File: src/rtl/accel_attitude_seq.sv
// Averages accelerometer samples, removes offsets, sequences pitch/roll cordic_angle runs.
// Latency: 4 cycles of overhead on top of two CORDIC runs (start, gap, start, out).
// No backpressure: samples arriving while busy are dropped and flagged on sticky overrun.
module accel_attitude_seq #(
   parameter int AVG_LOG2 = 2,
   parameter int TIMEOUT  = 4095
) (
   input  logic               clk,
   input  logic               rst,
   input  logic               acc_valid,
   input  logic signed [15:0] acc_x,
   input  logic signed [15:0] acc_y,
   input  logic signed [15:0] acc_z,
   input  logic signed [15:0] ofs_x,
   input  logic signed [15:0] ofs_y,
   input  logic signed [15:0] ofs_z,
   output logic               cdra_start,
   output logic signed [15:0] cdra_x,
   output logic signed [15:0] cdra_y,
   output logic signed [15:0] cdra_z,
   input  logic               cdra_done,
   input  logic signed [15:0] cdra_angle,
   output logic signed [15:0] pitch,
   output logic signed [15:0] roll,
   output logic               att_valid,
   output logic               busy,
   output logic               err_timeout,
   output logic               overrun
);

   localparam int AW = 17 + AVG_LOG2;
   localparam int CW = AVG_LOG2 + 1;
   localparam int TW = (TIMEOUT > 1) ? $clog2(TIMEOUT + 1) : 1;
   localparam logic [CW-1:0] CNT_LAST  = CW'((1 << AVG_LOG2) - 1);
   localparam logic [TW-1:0] WAIT_LAST = TW'(TIMEOUT - 1);
   localparam logic signed [AW-1:0] SAT_MAX = AW'(32767);
   localparam logic signed [AW-1:0] SAT_MIN = AW'(-32768);

   typedef enum logic [2:0] {
      ACC, P_START, P_WAIT, GAP, R_START, R_WAIT, OUT
   } state_t;

   state_t               state;
   logic [CW-1:0]        cnt;
   logic [TW-1:0]        wcnt;
   logic signed [AW-1:0] sum_x, sum_y, sum_z;
   logic signed [15:0]   ax, ay, az;
   logic signed [15:0]   pitch_pend;

   logic signed [16:0]   d_x, d_y, d_z;
   logic signed [AW-1:0] sum_nx_x, sum_nx_y, sum_nx_z;
   logic signed [AW-1:0] avg_x, avg_y, avg_z;

   // Clamp the averaged value into the 16-bit operand range.
   function automatic logic signed [15:0] sat16(input logic signed [AW-1:0] v);
      if (v > SAT_MAX)
         return 16'sh7fff;
      else if (v < SAT_MIN)
         return 16'sh8000;
      else
         return v[15:0];
   endfunction

   // Offset removal in 17 bits so full-scale differences cannot wrap, then running sum and average.
   always_comb begin
      d_x      = {acc_x[15], acc_x} - {ofs_x[15], ofs_x};
      d_y      = {acc_y[15], acc_y} - {ofs_y[15], ofs_y};
      d_z      = {acc_z[15], acc_z} - {ofs_z[15], ofs_z};
      sum_nx_x = sum_x + AW'(d_x);
      sum_nx_y = sum_y + AW'(d_y);
      sum_nx_z = sum_z + AW'(d_z);
      avg_x    = sum_nx_x >>> AVG_LOG2;
      avg_y    = sum_nx_y >>> AVG_LOG2;
      avg_z    = sum_nx_z >>> AVG_LOG2;
   end

   assign busy = (state != ACC);

   // Sequencer: accumulate, run pitch then roll, publish the pair together.
   always_ff @(posedge clk) begin
      if (rst) begin
         state       <= ACC;
         cnt         <= '0;
         wcnt        <= '0;
         sum_x       <= '0;
         sum_y       <= '0;
         sum_z       <= '0;
         ax          <= '0;
         ay          <= '0;
         az          <= '0;
         pitch_pend  <= '0;
         cdra_start  <= 1'b0;
         cdra_x      <= '0;
         cdra_y      <= '0;
         cdra_z      <= '0;
         pitch       <= '0;
         roll        <= '0;
         att_valid   <= 1'b0;
         err_timeout <= 1'b0;
         overrun     <= 1'b0;
      end else begin
         cdra_start  <= 1'b0;
         att_valid   <= 1'b0;
         err_timeout <= 1'b0;
         if (acc_valid && state != ACC)
            overrun <= 1'b1;
         case (state)
            ACC: begin
               if (acc_valid) begin
                  if (cnt == CNT_LAST) begin
                     ax         <= sat16(avg_x);
                     ay         <= sat16(avg_y);
                     az         <= sat16(avg_z);
                     cdra_x     <= sat16(avg_x);
                     cdra_y     <= sat16(avg_y);
                     cdra_z     <= sat16(avg_z);
                     cdra_start <= 1'b1;
                     cnt        <= '0;
                     sum_x      <= '0;
                     sum_y      <= '0;
                     sum_z      <= '0;
                     state      <= P_START;
                  end else begin
                     sum_x <= sum_nx_x;
                     sum_y <= sum_nx_y;
                     sum_z <= sum_nx_z;
                     cnt   <= cnt + 1'b1;
                  end
               end
            end
            P_START: begin
               wcnt  <= '0;
               state <= P_WAIT;
            end
            P_WAIT: begin
               if (cdra_done) begin
                  pitch_pend <= cdra_angle;
                  state      <= GAP;
               end else if (wcnt == WAIT_LAST) begin
                  err_timeout <= 1'b1;
                  state       <= ACC;
               end else begin
                  wcnt <= wcnt + 1'b1;
               end
            end
            GAP: begin
               // Roll reuses the pitch datapath with x and y swapped.
               cdra_x     <= ay;
               cdra_y     <= ax;
               cdra_z     <= az;
               cdra_start <= 1'b1;
               state      <= R_START;
            end
            R_START: begin
               wcnt  <= '0;
               state <= R_WAIT;
            end
            R_WAIT: begin
               if (cdra_done) begin
                  roll      <= cdra_angle;
                  pitch     <= pitch_pend;
                  att_valid <= 1'b1;
                  state     <= OUT;
               end else if (wcnt == WAIT_LAST) begin
                  err_timeout <= 1'b1;
                  pitch_pend  <= '0;
                  state       <= ACC;
               end else begin
                  wcnt <= wcnt + 1'b1;
               end
            end
            OUT: begin
               state <= ACC;
            end
            default: begin
               state <= ACC;
            end
         endcase
      end
   end

endmodule

File: config.mk
export PLATFORM = asap7
export DESIGN_NAME = accel_attitude_seq
export DESIGN_NICKNAME = d
export VERILOG_FILES = /design/src/rtl/accel_attitude_seq.sv
export SDC_FILE = /design/constraint.sdc
export NUM_CORES = 1
export LEC_CHECK = 0
export BUFFER_PORTS_ARGS = -buffer_cell BUFx2_ASAP7_75t_R
export CORE_MARGIN = 1
export CORE_UTILIZATION = 44
export CORNER = TC
export CTS_CLUSTER_DIAMETER = 10
export CTS_CLUSTER_SIZE = 10
export DETAILED_ROUTE_END_ITERATION = 7
export HOLD_SLACK_MARGIN = 10.0
export PLACE_DENSITY = 0.67
export SYNTH_ARGS = -nofsm -noshare
export SYNTH_HDL_FRONTEND = slang
export SYNTH_SLANG_ARGS = --single-unit
File: constraint.sdc
# times in ps, capacitances in fF
create_clock -name clk -period 870 [get_ports clk]
set_clock_uncertainty 10 [all_clocks]
set_input_delay 261 -clock clk [delete_from_list [all_inputs] [get_ports clk]]
set_output_delay 261 -clock clk [all_outputs]
set_load 5 [all_outputs]
== After elaboration in Yosys (flattened, before gate mapping) ==
Cells that the tools add are included.
Cells by class
  add/sub/neg operators: 8
  order comparisons: 6
  equal/unequal tests: 14
  muxes and demuxes: 37
  bitwise operators: 2
  reduce and logical (&&, ||, !) cells: 17
Operator list (number)
  $mux W16: 15
  $pmux W16 S2: 4
  $add A19 B17 Y19: 3
  $mux W19: 3
  $gt A17 B16 Y1 const B: 3
  $lt A17 B16 Y1 const B: 3
  $sub A16 B16 Y17: 3
  $mux W12: 2
  $pmux W12 S2: 1
  $mux W3: 6
  $pmux W3 S6: 1
  $ne A2 B2 Y1 const B: 7
  $add A12 B1 Y12 const B: 1
  $eq A12 B12 Y1 const B: 1
  $eq A3 B2 Y1 const B: 3
  $reduce_and A3 Y1: 3
  $eq A3 B3 Y1 const B: 2
  $reduce_and A2 Y1: 3
  $reduce_bool A2 Y1: 3
  $reduce_or A2 Y1: 3
  $mux W1: 4
  $reduce_and A4 Y1: 1
  $add A3 B1 Y3 const B: 1
  $eq A3 B1 Y1 const B: 1
  other kinds (6): 7
Storage, ports and cells
  register bits after elaboration: 223
  input bits: 116
  logic and storage cells: 103

== Logic depth before layout (Yosys ltp) ==
Gate-level depths: netlist (run 1).
  depth after elaboration: 8
  gate-level depth with buffers: 15
  mapped depth without buffers: 13

== Worst setup path before layout (run 1) ==
No wires, ideal clock.
  kind: input to register
  from: input acc_x[1]
  to: register cdra_x[0]
  library setup time: 21.5 ps
  data arrival time: 694.8 ps
  required time: 838.5 ps
  slack: 143.7 ps
  cell stages on the path: 14
  buffers on the path: 1
  path through: INVx1 FAx1 INVx1 FAx1 MAJx2 MAJx2 AO32x1 AO211x2 AO21x1 XNOR2x1 OR3x2 BUFx6f AO21x1 AOI21x1
On the way
  cells in the longest elaborated chain, start to end: 8
  elaborated cells between the ends (all ways): 9
  classes of those cells: add/sub (2); order compare (2); mux (5)
RTL lines
  from (decl): line 11  | input logic signed [15:0] acc_x,
  $sub A16 B16 Y17 (*): line 66  | d_x = {acc_x[15], acc_x} - {ofs_x[15], ofs_x};
  $add A19 B17 Y19 (*): line 69  | sum_nx_x = sum_x + AW'(d_x);
  $lt A17 B16 Y1: line 58  | else if (v < SAT_MIN)
  $mux W16: line 58
  $mux W16 (*): line 56  | if (v > SAT_MAX)
  $mux W16 (*): line 110  | if (cnt == CNT_LAST) begin
  $mux W16 (*): line 109  | if (acc_valid) begin
  $pmux W16 S2 (*): line 107  | case (state)
  to (signal assigned): line 114  | cdra_x <= sat16(avg_x);
  to (signal assigned): line 148  | cdra_x <= ay;
  to (decl): line 18  | output logic signed [15:0] cdra_x,
Every way passes the cells marked *; elsewhere a longest branch is shown, timed or not. The select of a mux whose other input is x is not followed.
A chain may end at the register's enable or synchronous reset.

== Worst setup path after layout (run 1) ==
  from: input acc_y[1]
  to: register cdra_y[10]
On the way
  cells in the longest elaborated chain, start to end: 8
  elaborated cells between the ends (all ways): 9
  classes of those cells: add/sub (2); order compare (2); mux (5)
RTL lines
  from (decl): line 12  | input logic signed [15:0] acc_y,
  $sub A16 B16 Y17 (*): line 67  | d_y = {acc_y[15], acc_y} - {ofs_y[15], ofs_y};
  $add A19 B17 Y19 (*): line 70  | sum_nx_y = sum_y + AW'(d_y);
  $lt A17 B16 Y1: line 58
  $mux W16: line 58
  $mux W16 (*): line 56
  $mux W16 (*): line 110
  $mux W16 (*): line 109
  $pmux W16 S2 (*): line 107
  to (signal assigned): line 115  | cdra_y <= sat16(avg_y);
  to (decl): line 19  | output logic signed [15:0] cdra_y,
Marked as above.

==> summary.md, run 1 <==
| Metric | Value |
|---|---|
| DIE AREA | 558 um2 |
| Mean routed wirelength per cell | 2.37 um |
| HP Class | reg -> reg |
| Synth Flop Type | DFFHQNx1 |
| Pin count of the biggest net entering global routing | 110 |
| Via count | 14400 |
| Worst r2r path cells | 12 |
| Slew headroom | 0.177 |
| HPWL Detailed | 3.22 mm |
| CP max FO | 19 |
| Drt initial violations | 300 |
| CP bufs+invs | 3 |
| Mapped Nets | 1736 |
| Fin crit period | 713 ps |
| Top Family by Delay on Critical Path | compound AO/OA/AOI/OAI gates |
| Via density per instance | 7.66 |
| Mean Syn Cell Area | 0.131 um2 |
| CP peak stage delay | 96 ps |
| Number of global-route vias before repair | 13400 |
| CORE AREA | 460 um2 |
| Yosys cell types | 45 |
| Worst endpoint data arrival time | 777 ps |
| Final setup fails | 0 |
| Chip width | 23.6 um |
| Layout cell share with drive strength beyond 1 | 0.424 |
| Setup CP Type | in -> reg |
| Starting Density | 0.447 |
| Crit path depth | 14 |
| Setup TNS | 0 ps |
| Nets@finish | 1890 |
| Crit path cell chain | BUFx2 > INVx1 > FAx1 > INVx1 > FAx1 > OA22x2 > AO221x1 > AND4x1 > NOR2x1 > OA21x2 > OA21x2 > XNOR2x1 > AO21x1 > AOI221x1 |
| Final Slew Violations | 0 |
| Synth warnings | 1 |
| Power consumption | 0.00178 W |
| Peak VDD IR | 0.00449 V |
| CTS resizes | 0 |
| Async SR Flop Fraction | 0 |
| Post-route ant nets | 0 |
| RR Startpoint | sum_y[1]$_SDFFE_PP0P_ |
| H-tree levels | 1 |
| Placer Congestion | 0.553 |
| I/O Pins | 201 |
| Total wire length | 4.46 mm |
| Total grt overflow | 0 |
| CP endpoint | cdra_y[10]$_SDFFE_PP0P_ |
| Worst-Margin Slew | 263 ps |
| Run status | finished clean |
| Setup Buffers After CTS | 0 |
| Row count | 79 |
| First-pass GRT wire length | 6.95 mm |
| CP required | 934 ps |
| Worst r2r dst | cdra_y[10]$_SDFFE_PP0P_ |
| Worst-skew pair later-pin latency | 95 ps |
| DR DRC count | 0 |
| Worst-path cell with the longest stage delay | FAx1 |
| First-pass detailed-route iteration total | 4 |
| Leakage | 204 nW |
| Global Route Usage Sum | 0.0942 |
| Max frequency | 1400 MHz |
| Unrepaired setup endpoints after global routing | false |
| CTS Hold Bufs | 0 |
| Num CTS Buffers | 26 |
| Diode count | 0 |
| Startpoint types | primary input |
| Root Buffer | BUFx8 |
| Final WS setup | 157 ps |
| Final Cycle Share | 0.820 |
| Post-layout util | 0.495 |
| R2R Setup Slk | 282 ps |
| Clock slew at reported path FFs | 11 ps |
| Bufs on Longest Clock Path | 3 |
| Mapped cell area | 206 um2 |
| Post-synthesis register bit count | 223 |
| Final hold vios | 0 |
| WL M2 | 1.78 mm |
| P&R area growth vs syn | 10.7% |
| CTS tree | done |
| Max cap viols | 0 |
| Fillers | 2343 |
| Crit end category | flop |
| PD cells | 7840 nW/um2 |
| M3 wire length | 2.20 mm |
| Clock sinks | 223 |
| Die Ht | 23.6 um |
| IO buf count | 200 |
| Place WS | 82.9 ps |
| Worst Setup SP | acc_y[1] |
| M4 WL | 321 um |
| Sequential area share after synthesis | 0.316 |
| Gate Count Post-Synth | 1566 |
[cell type report]
class / count / area, um2 / share of cell area
timing repair buffer: 212 / 15.8 / 0.0694
clock inverter: 1 / 0.0729 / 0.000321
clock buffer: 28 / 8.43 / 0.0371
tap: 158 / 4.61 / 0.0203
inverter: 189 / 8.33 / 0.0366
sequential: 223 / 65.0 / 0.286
multi-input combinational: 1068 / 125 / 0.551
[synthesized netlist by cell type (3+ instances only)]
cell	number	area, um2
AND2x2	167	14.6
AND3x1	28	2.45
AND4x1	13	1.33
AO21x1	168	14.7
AO221x1	9	1.31
AO22x1	7	0.919
AO31x2	4	0.933
AO32x1	6	0.700
AOI211x1	24	4.20
AOI21x1	72	8.40
AOI221x1	13	2.65
BUFx2	71	5.18
BUFx3	6	0.525
BUFx4f	4	0.467
BUFx6f	4	0.583
DFFHQNx1	223	65.0
FAx1	54	11.0
INVx1	187	8.18
MAJx2	47	6.17
NAND2x1	55	4.81
NOR2x1	24	2.10
OA211x2	57	6.65
OA21x2	76	7.76
OA22x2	4	0.583
OAI21x1	9	1.05
OAI22x1	61	8.89
OR2x2	21	1.84
OR3x1	20	1.75
OR4x1	6	0.612
XNOR2x1	3	0.525
XNOR2x2	47	7.54
XOR2x1	3	0.525
XOR2x2	54	8.66
[stage by stage]
step | instances | area (um2) | hold WS [ps]
floorplan | 1566 | 206 | 41.1
global placement | 1850 | 219 | 42.6
detailed placement | 1850 | 219 | 44.4
CTS | 1879 | 227 | 44.6
global route | 1879 | 227 | 47.2
finish | 1879 | 227 | 44.1
[routing by layer]
metal / GRT usage / part of all wire
M2: 0.223 / 0.40
M3: 0.195 / 0.49
M4: 0.0191 / 0.072
M5: 0.0205 / 0.036
M6: 0.000332 / 0.00022
M7: 0.000301 / 0.00022
[power breakdown]
group	switching, W	internal [W]
clock network	0.000122	0.000204
registers	0.0000362	0.000376
logic	0.000510	0.000535
[worst min path at each step]
| stage | end | start | cells after the start |
|---|---|---|---|
| finish | wcnt[4]$_SDFFE_PP0P_ | wcnt[4]$_SDFFE_PP0P_ | 1 |
| global route | wcnt[4]$_SDFFE_PP0P_ | wcnt[4]$_SDFFE_PP0P_ | 1 |
| CTS | wcnt[4]$_SDFFE_PP0P_ | wcnt[4]$_SDFFE_PP0P_ | 1 |
| detailed placement | wcnt[4]$_SDFFE_PP0P_ | wcnt[4]$_SDFFE_PP0P_ | 1 |
| global placement | wcnt[4]$_SDFFE_PP0P_ | wcnt[4]$_SDFFE_PP0P_ | 1 |
| floorplan | wcnt[4]$_SDFFE_PP0P_ | wcnt[4]$_SDFFE_PP0P_ | 1 |
[worst register-to-register path, delay by kind of cell (launching register included)]
kind,cells,stage delay [ps]
compound gates,6,275
xor+xnor,1,23
simple gates,2,39
buf+inv,1,26
flops,1,61
fa+ha+maj,2,134
[state kept, by name, indices dropped and copies added (netlist names)]
register and count:
att_valid 1, ax 16, ay 16, az 16, cdra_start 1, cdra_x 16
cdra_y 16, cdra_z 16, cnt 3, err_timeout 1, overrun 1, pitch 16
pitch_pend 16, roll 16, state 3, sum_x 19, sum_y 19, sum_z 19
wcnt 12
[cells in the final DEF, fill, tap and decap left out, types with 13 or more instances in the layout]
cell type / netlist / final
AND2x2: 167 / 167
DFFHQNx1: 223 / 223
OAI22x1: 61 / 61
OR2x2: 21 / 21
AOI211x1: 24 / 24
AO21x1: 168 / 168
FAx1: 54 / 54
XNOR2x2: 47 / 47
OR3x1: 20 / 20
OA21x2: 76 / 76
BUFx2: 71 / 199
MAJx2: 47 / 47
INVx1: 187 / 186
XOR2x2: 54 / 54
NAND2x1: 55 / 55
AND4x1: 13 / 13
AOI21x1: 72 / 72
BUFx16f: 0 / 24
AOI221x1: 13 / 13
NOR2x1: 24 / 24
OA211x2: 57 / 57
AND3x1: 28 / 28
[kinds of logic (layout without fill, tap and decap cells)]
logic type,count (synthesis),after routing,synth area share
buf+inv,275,430,0.0745
compound gates,517,517,0.292
xor+xnor,107,107,0.0839
simple gates,343,343,0.149
fa+ha+maj,101,101,0.0836
flops,223,223,0.316
No activity file was read; power rests on OpenSTA's default activity.
==> inputs of run 2 (changes only) <==
==> constraint.sdc (replaced) <==
# times in ps, capacitances in fF
create_clock -name clk -period 700 [get_ports clk]
set_clock_uncertainty 10 [all_clocks]
set_input_delay 210 -clock clk [delete_from_list [all_inputs] [get_ports clk]]
set_output_delay 210 -clock clk [all_outputs]
set_load 5 [all_outputs]
==> run 2 against run 1 <==
Net effect: setup slack got worse by 84 ps; critical endpoint is now az[13]$_SDFFE_PP0P_; via count is 0.28% higher; hold slack worse by 0.41 ps; non-clock buffer count grew 14; largest cell class unchanged.
==> summary.md, run 2 (same netlist as run 1, synthesis figures left out) <==
| Metric | Value |
|---|---|
| Worst-Margin Slew | 267 ps (was 263 ps) |
| Starting Density | 0.447 (unchanged) |
| Most Used Layer, Global Route | M2 (unchanged) |
| Drt initial violations | 322 (was 300) |
| Final Slew Violations | 0 (unchanged) |
| Most frequent cells in the layout | 223 x DFFHQNx1, 199 x BUFx2, 186 x INVx1, 168 x AO21x1, 167 x AND2x2 (unchanged) |
| Root Buffer | BUFx8 (unchanged) |
| Unrepaired setup endpoints after global routing | false (unchanged) |
| Clock sinks | 223 (unchanged) |
| Final hold vios | 0 (unchanged) |
| DR DRC count | 0 (unchanged) |
| First-pass detailed-route iteration total | 4 (unchanged) |
| Post-layout util | 0.498 (was 0.495) |
| Leakage | 206 nW (was 204 nW) |
| Area of the multi-input gates | 125 um2 (unchanged) |
| HP Class | reg -> reg (unchanged) |
| M2 Use GR | 0.231 (was 0.223) |
| CTS Hold Bufs | 0 (unchanged) |
| Placer Congestion | 0.549 (was 0.553) |
| Number of global-route vias before repair | 13400 (about the same) |
| Max frequency | 1590 MHz |
| H-tree levels | 1 (unchanged) |
| Layout cell share with drive strength beyond 1 | 0.428 (was 0.424) |
| CP max FO | 15 (was 19) |
| Num CTS Buffers | 26 (unchanged) |
| IO buf count | 200 (unchanged) |
| P&R area growth vs syn | 11.3% (was 10.7%) |
| Commonest non-fill, non-tap cell in the layout | DFFHQNx1 (unchanged) |
| Peak VDD IR | 0.00517 V (was 0.00449 V) |
| Bufs on Longest Clock Path | 3 (unchanged) |
| Via density per instance | 7.62 (was 7.66) |
| M4 track demand over resource | 0.0210 (was 0.0191) |
| Row count | 79 (unchanged) |
| Total grt overflow | 0 (unchanged) |
| Startpoint types | primary input (unchanged) |
| First-pass GRT wire length | 7.09 mm (was 6.95 mm) |
| Global Route Usage Sum | 0.0968 (was 0.0942) |
| Setup CP Type | in -> reg (unchanged) |
| Mean routed wirelength per cell | 2.40 um (was 2.37 um) |
| Crit end category | flop (unchanged) |
| Setup Buffers After CTS | 0 (unchanged) |
| Top Registers | sum_x (19), sum_y (19), sum_z (19) (unchanged) |
| CTS resizes | 0 (unchanged) |
| Worst endpoint data arrival time | 693 ps (was 777 ps) |
| Via count | 14400 (about the same) |
| Slew headroom | 0.166 (was 0.177) |
| Chip width | 23.6 um (unchanged) |
| Diode count | 0 (unchanged) |
| Worst-skew pair later-pin latency | 99 ps (was 95 ps) |
| FF+latch area | 65.0 um2 (unchanged) |
| Final Cycle Share | 0.896 |
| Run status | finished clean (unchanged) |
| Fillers | 2369 (was 2343) |
| CTS tree | done (unchanged) |
| HPWL Detailed | 3.34 mm (was 3.22 mm) |
| Nets@finish | 1904 (was 1890) |
| DIE AREA | 558 um2 (unchanged) |
| Total wire length | 4.55 mm (was 4.46 mm) |
| CORE AREA | 460 um2 (unchanged) |
| Die Ht | 23.6 um (unchanged) |
| PD cells | 9750 nW/um2 (was 7840 nW/um2) |
| Clock slew at reported path FFs | 11 ps (about the same) |
| I/O Pins | 201 (unchanged) |
| Final setup fails | 0 (unchanged) |
| CP required | 766 ps (was 934 ps) |
| Pin count of the biggest net entering global routing | 84 (was 110) |
| Hold Worst Slack | 43.6 ps (was 44.1 ps) |
| Post-route ant nets | 0 (unchanged) |
| Fin crit period | 627 ps |
| M3 usage | 0.198 (was 0.195) |
| Max cap viols | 0 (unchanged) |
==> run 2: cell types whose count changed in the layout (fill, tap and decap cells not counted), sizes merged <==
cell / previous run / this run
CKINVDC: 0 / 1
BUF: 240 / 253
==> run 2: per-stage QoR <==
| stage | TNS (ps) | std cells | area, um2 | power, W | setup slack (ps) |
|---|---|---|---|---|---|
| 5_1_grt | 0 | 1893 | 229 | 0.00231 | 57.1 |
| 3_3_place_gp | -117 | 1864 | 220 | 0.00183 | -5.53 |
| 4_1_cts | 0 | 1893 | 229 | 0.00224 | 77.7 |
| 2_1_floorplan | 0 | 1566 | 206 | 0.00169 | 24.7 |
| 3_5_place_dp | -266 | 1864 | 220 | 0.00183 | -11.5 |
| 6_report | 0 | 1893 | 229 | 0.00223 | 72.9 |
==> run 2: worst max-delay path, cell delays in order <==
cell,delay (ps)
BUFx2,14
INVx1,11
FAx1,77
INVx1,28
FAx1,33
MAJx2,36
MAJx2,31
AO21x1,31
AO32x1,41
OA21x2,29
XNOR2x1,33
NAND2x1,63
AO21x1,38
AOI21x1,14
==> run 2: metal layers <==
| layer | vias up | routed length, um | part of all wire |
|---|---|---|---|
| M1 | 5532 | - | - |
| M2 | 8048 | 1820 | 0.40 |
| M3 | 696 | 2240 | 0.49 |
| M4 | 150 | 338 | 0.074 |
| M5 | 0 | 151 | 0.033 |
| M6 | 0 | 0 | 0 |
| M7 | - | 0 | 0 |
==> run 2: layout make-up <==
class                      count  area share
tap                          158      0.0201
clock inverter                 2     0.00198
clock buffer                  27      0.0354
inverter                     189      0.0364
sequential                   223       0.284
multi-input combinational   1068       0.547
timing repair buffer         226      0.0748
==> run 2: final timing paths <==
check | startpoint | to | slack [ps] | cells after the start
max | acc_z[1] | az[13]$_SDFFE_PP0P_ | 73 | 14
min | wcnt[4]$_SDFFE_PP0P_ | wcnt[4]$_SDFFE_PP0P_ | 44 | 1
max reg2reg | sum_z[1]$_SDFFE_PP0P_ | az[13]$_SDFFE_PP0P_ | 144 | 12
min reg2reg | wcnt[4]$_SDFFE_PP0P_ | wcnt[4]$_SDFFE_PP0P_ | 44 | 1
==> run 2: power by group <==
group	switching, W	internal, W
registers	0.0000454	0.000467
clock network	0.000157	0.000247
logic	0.000638	0.000677
==> inputs of run 3 (changes only) <==
--- a/config.mk
+++ b/config.mk
@@ -10,10 +10,10 @@
 export CORE_UTILIZATION = 44
 export CORNER = TC
 export CTS_CLUSTER_DIAMETER = 10
-export CTS_CLUSTER_SIZE = 10
+export CTS_CLUSTER_SIZE = 20
 export DETAILED_ROUTE_END_ITERATION = 7
 export HOLD_SLACK_MARGIN = 10.0
-export PLACE_DENSITY = 0.67
+export PLACE_DENSITY = 0.69
 export SYNTH_ARGS = -nofsm -noshare
 export SYNTH_HDL_FRONTEND = slang
 export SYNTH_SLANG_ARGS = --single-unit
==> constraint.sdc (replaced) <==
# times in ps, capacitances in fF
create_clock -name clk -period 550 [get_ports clk]
set_clock_uncertainty 10 [all_clocks]
set_input_delay 165 -clock clk [delete_from_list [all_inputs] [get_ports clk]]
set_output_delay 165 -clock clk [all_outputs]
set_load 5 [all_outputs]
==> run 3 against run 2 <==
Net effect: non-clock buffer count rose by 156; sequential share of layout area is 1.5 points lower; sequential power increased by 27%; design area up 5.6%; clock power decreased by 3%; critical path depth grew 1; die area unchanged; hold slack got worse by 0.45 ps; utilization rose by 2.8 points; combinational power is 48% higher; global-route usage down 0.12 points; critical path type unchanged; highest routed layer unchanged.
==> summary.md, run 3 (same netlist as run 1, synthesis figures left out) <==
| Metric | Value |
|---|---|
| Run status | finished clean (unchanged) |
| Worst-skew pair later-pin latency | 84 ps (was 99 ps) |
| Max frequency | 1840 MHz |
| Crit end category | flop (unchanged) |
| Post-layout util | 0.526 (was 0.498) |
| Dpl cells | 2012 (was 1864) |
| Cell Area, Placed | 234 um2 (was 220 um2) |
| M3 wire length | 2.24 mm (about the same) |
| Chip width | 23.6 um (unchanged) |
| IO buf count | 200 (unchanged) |
| Max cap viols | 0 (unchanged) |
| DR DRC count | 0 (unchanged) |
| Hold Worst Slack | 43.2 ps (was 43.6 ps) |
| Most frequent cells in the layout | 223 x DFFHQNx1, 199 x BUFx2, 179 x INVx1, 170 x BUFx3 (was 223 x DFFHQNx1, 199 x BUFx2, 186 x INVx1, 168 x AO21x1, 167 x AND2x2) |
| HP Class | reg -> reg (unchanged) |
| Crit path depth | 15 (was 14) |
| Total grt overflow | 0 (unchanged) |
| CP peak stage delay | 56 ps (was 77 ps) |
| Final hold vios | 0 (unchanged) |
| Worst hold stages | 1 (unchanged) |
| WL M2 | 1.79 mm (was 1.82 mm) |
| Final Cycle Share | 0.990 |
| Worst r2r path cells | 14 (was 12) |
| P&R area growth vs syn | 17.6% (was 11.3%) |
| Post-route ant nets | 0 (unchanged) |
| Worst r2r dst | cdra_y[3]$_SDFFE_PP0P_ (was az[13]$_SDFFE_PP0P_) |
| Root Buffer | BUFx8 (unchanged) |
| Top Registers | sum_x (19), sum_y (19), sum_z (19) (unchanged) |
| Num CTS Buffers | 16 (was 26) |
| Fin crit period | 545 ps |
| Unrepaired setup endpoints after global routing | true (was false) |
| Diode count | 0 (unchanged) |
| Starting Density | 0.447 (unchanged) |
| Pin count of the biggest net entering global routing | 101 (was 84) |
| Die Ht | 23.6 um (unchanged) |
| M4 WL | 361 um (was 338 um) |
| Via count | 15000 (was 14400) |
| CTS tree | done (unchanged) |
| HPWL Detailed | 3.40 mm (was 3.34 mm) |
| Number of global-route vias before repair | 14300 (was 13400) |
| CP max FO | 8 (was 15) |
| Via density per instance | 7.34 (was 7.62) |
| Slew headroom | 0.0401 (was 0.166) |
| First-pass GRT wire length | 7.13 mm (was 7.09 mm) |
| Hold path start | wcnt[4]$_SDFFE_PP0P_ (unchanged) |
| Top Family by Delay on Critical Path | compound AO/OA/AOI/OAI gates (was adder cells) |
| Drt initial violations | 325 (was 322) |
| Crit path cell chain | BUFx2 > INVx8 > FAx1 > INVx1 > FAx1 > MAJx2 > MAJx2 > AO32x1 > AO211x2 > AO21x1 > XNOR2x1 > BUFx3 > AO31x2 > AO21x1 > AOI21x1 (was BUFx2 > INVx1 > FAx1 > INVx1 > FAx1 > MAJx2 > MAJx2 > AO21x1 > AO32x1 > OA21x2 > XNOR2x1 > NAND2x1 > AO21x1 > AOI21x1) |
| Worst endpoint data arrival time | 594 ps (was 693 ps) |
| Bufs on Longest Clock Path | 3 (unchanged) |
| Clock slew at reported path FFs | 14 ps (was 11 ps) |
| Global Route Usage Sum | 0.0956 (was 0.0968) |
| CORE AREA | 460 um2 (unchanged) |
| Setup CP Type | in -> reg (unchanged) |
| Worst-Margin Slew | 307 ps (was 267 ps) |
| Total wire length | 4.54 mm (was 4.55 mm) |
| Leakage | 223 nW (was 206 nW) |
| Commonest non-fill, non-tap cell in the layout | DFFHQNx1 (unchanged) |
| Final setup fails | 0 (unchanged) |
| CP required | 599 ps (was 766 ps) |
| Startpoint types | primary input (unchanged) |
| I/O Pins | 201 (unchanged) |
| CP bufs+invs | 4 (was 3) |
| Post-route design area | 242 um2 (was 229 um2) |
| RR Startpoint | sum_y[1]$_SDFFE_PP0P_ (was sum_z[1]$_SDFFE_PP0P_) |
| Worst-path cell with the longest stage delay | FAx1 (unchanged) |
| Placer Congestion | 0.555 (was 0.549) |
| Layout cell share with drive strength beyond 1 | 0.478 (was 0.428) |
| DIE AREA | 558 um2 (unchanged) |
| Peak VDD IR | 0.00654 V (was 0.00517 V) |
| H-tree levels | 1 (unchanged) |
| Setup TNS | 0 ps (unchanged) |
| Clock sinks | 223 (unchanged) |
| Mean routed wirelength per cell | 2.22 um (was 2.40 um) |
| PD cells | 12400 nW/um2 (was 9750 nW/um2) |
| First-pass detailed-route iteration total | 4 (unchanged) |
| Nets@finish | 2053 (was 1904) |
| Hold Path End | wcnt[4]$_SDFFE_PP0P_ (unchanged) |
| Final Slew Violations | 0 (unchanged) |
| Row count | 79 (unchanged) |
| R2R Setup Slk | 50 ps (was 144 ps) |
| Non-Filler Instances | 2045 (was 1893) |
-- run 3: worst max-delay path by stage --
stage | startpoint | end | slack, ps
after floorplan | acc_x[1] | ax[11]$_SDFFE_PP0P_ | -73
after global placement | acc_x[1] | ax[11]$_SDFFE_PP0P_ | -75
after detailed placement | acc_x[1] | cdra_x[6]$_SDFFE_PP0P_ | -78
after CTS | acc_x[1] | cdra_x[6]$_SDFFE_PP0P_ | 1
after global routing | acc_y[1] | cdra_y[4]$_SDFFE_PP0P_ | -4
final | acc_x[1] | ax[11]$_SDFFE_PP0P_ | 5
-- run 3: power by group --
| group | internal, W | total (W) | switching (W) |
|---|---|---|---|
| combinational | 0.00109 | 0.00196 | 0.000873 |
| sequential | 0.000591 | 0.000650 | 0.0000587 |
| clock | 0.000207 | 0.000390 | 0.000183 |
| total | 0.00189 | 0.00300 | 0.00111 |
-- run 3: per-stage QoR --
| stage | power (W) | worst slack (ps) |
|---|---|---|
| 2_1_floorplan | 0.00218 | -73.3 |
| 3_3_place_gp | 0.00258 | -74.7 |
| 3_5_place_dp | 0.00259 | -77.8 |
| 4_1_cts | 0.00298 | 1.38 |
| 5_1_grt | 0.00310 | -3.53 |
| 6_report | 0.00300 | 5.27 |
-- run 3: what timing repair did --
item                                    CTS  global route
gates resized for setup                   0             3
setup buffers                             0             8
hold buffers                              0             0
endpoints found under the setup margin    0            86
-- run 3: layer usage --
layer  vias to the layer above  global-route usage  share of wire
M7                           -                   0              0
M6                           0                   0              0
M5                           0              0.0196          0.034
M4                         149              0.0198          0.080
M3                         742               0.198           0.49
M2                        8285               0.227           0.39
M1                        5839                   -              -
-- run 3: final cells by class --
type / count / area, um2
clock buffer: 18 / 5.22
clock inverter: 4 / 0.962
fill: 2327 / 218
inverter: 189 / 8.78
multi-input combinational: 1071 / 126
sequential: 223 / 65.0
tap: 158 / 4.61
timing repair buffer: 382 / 31.3
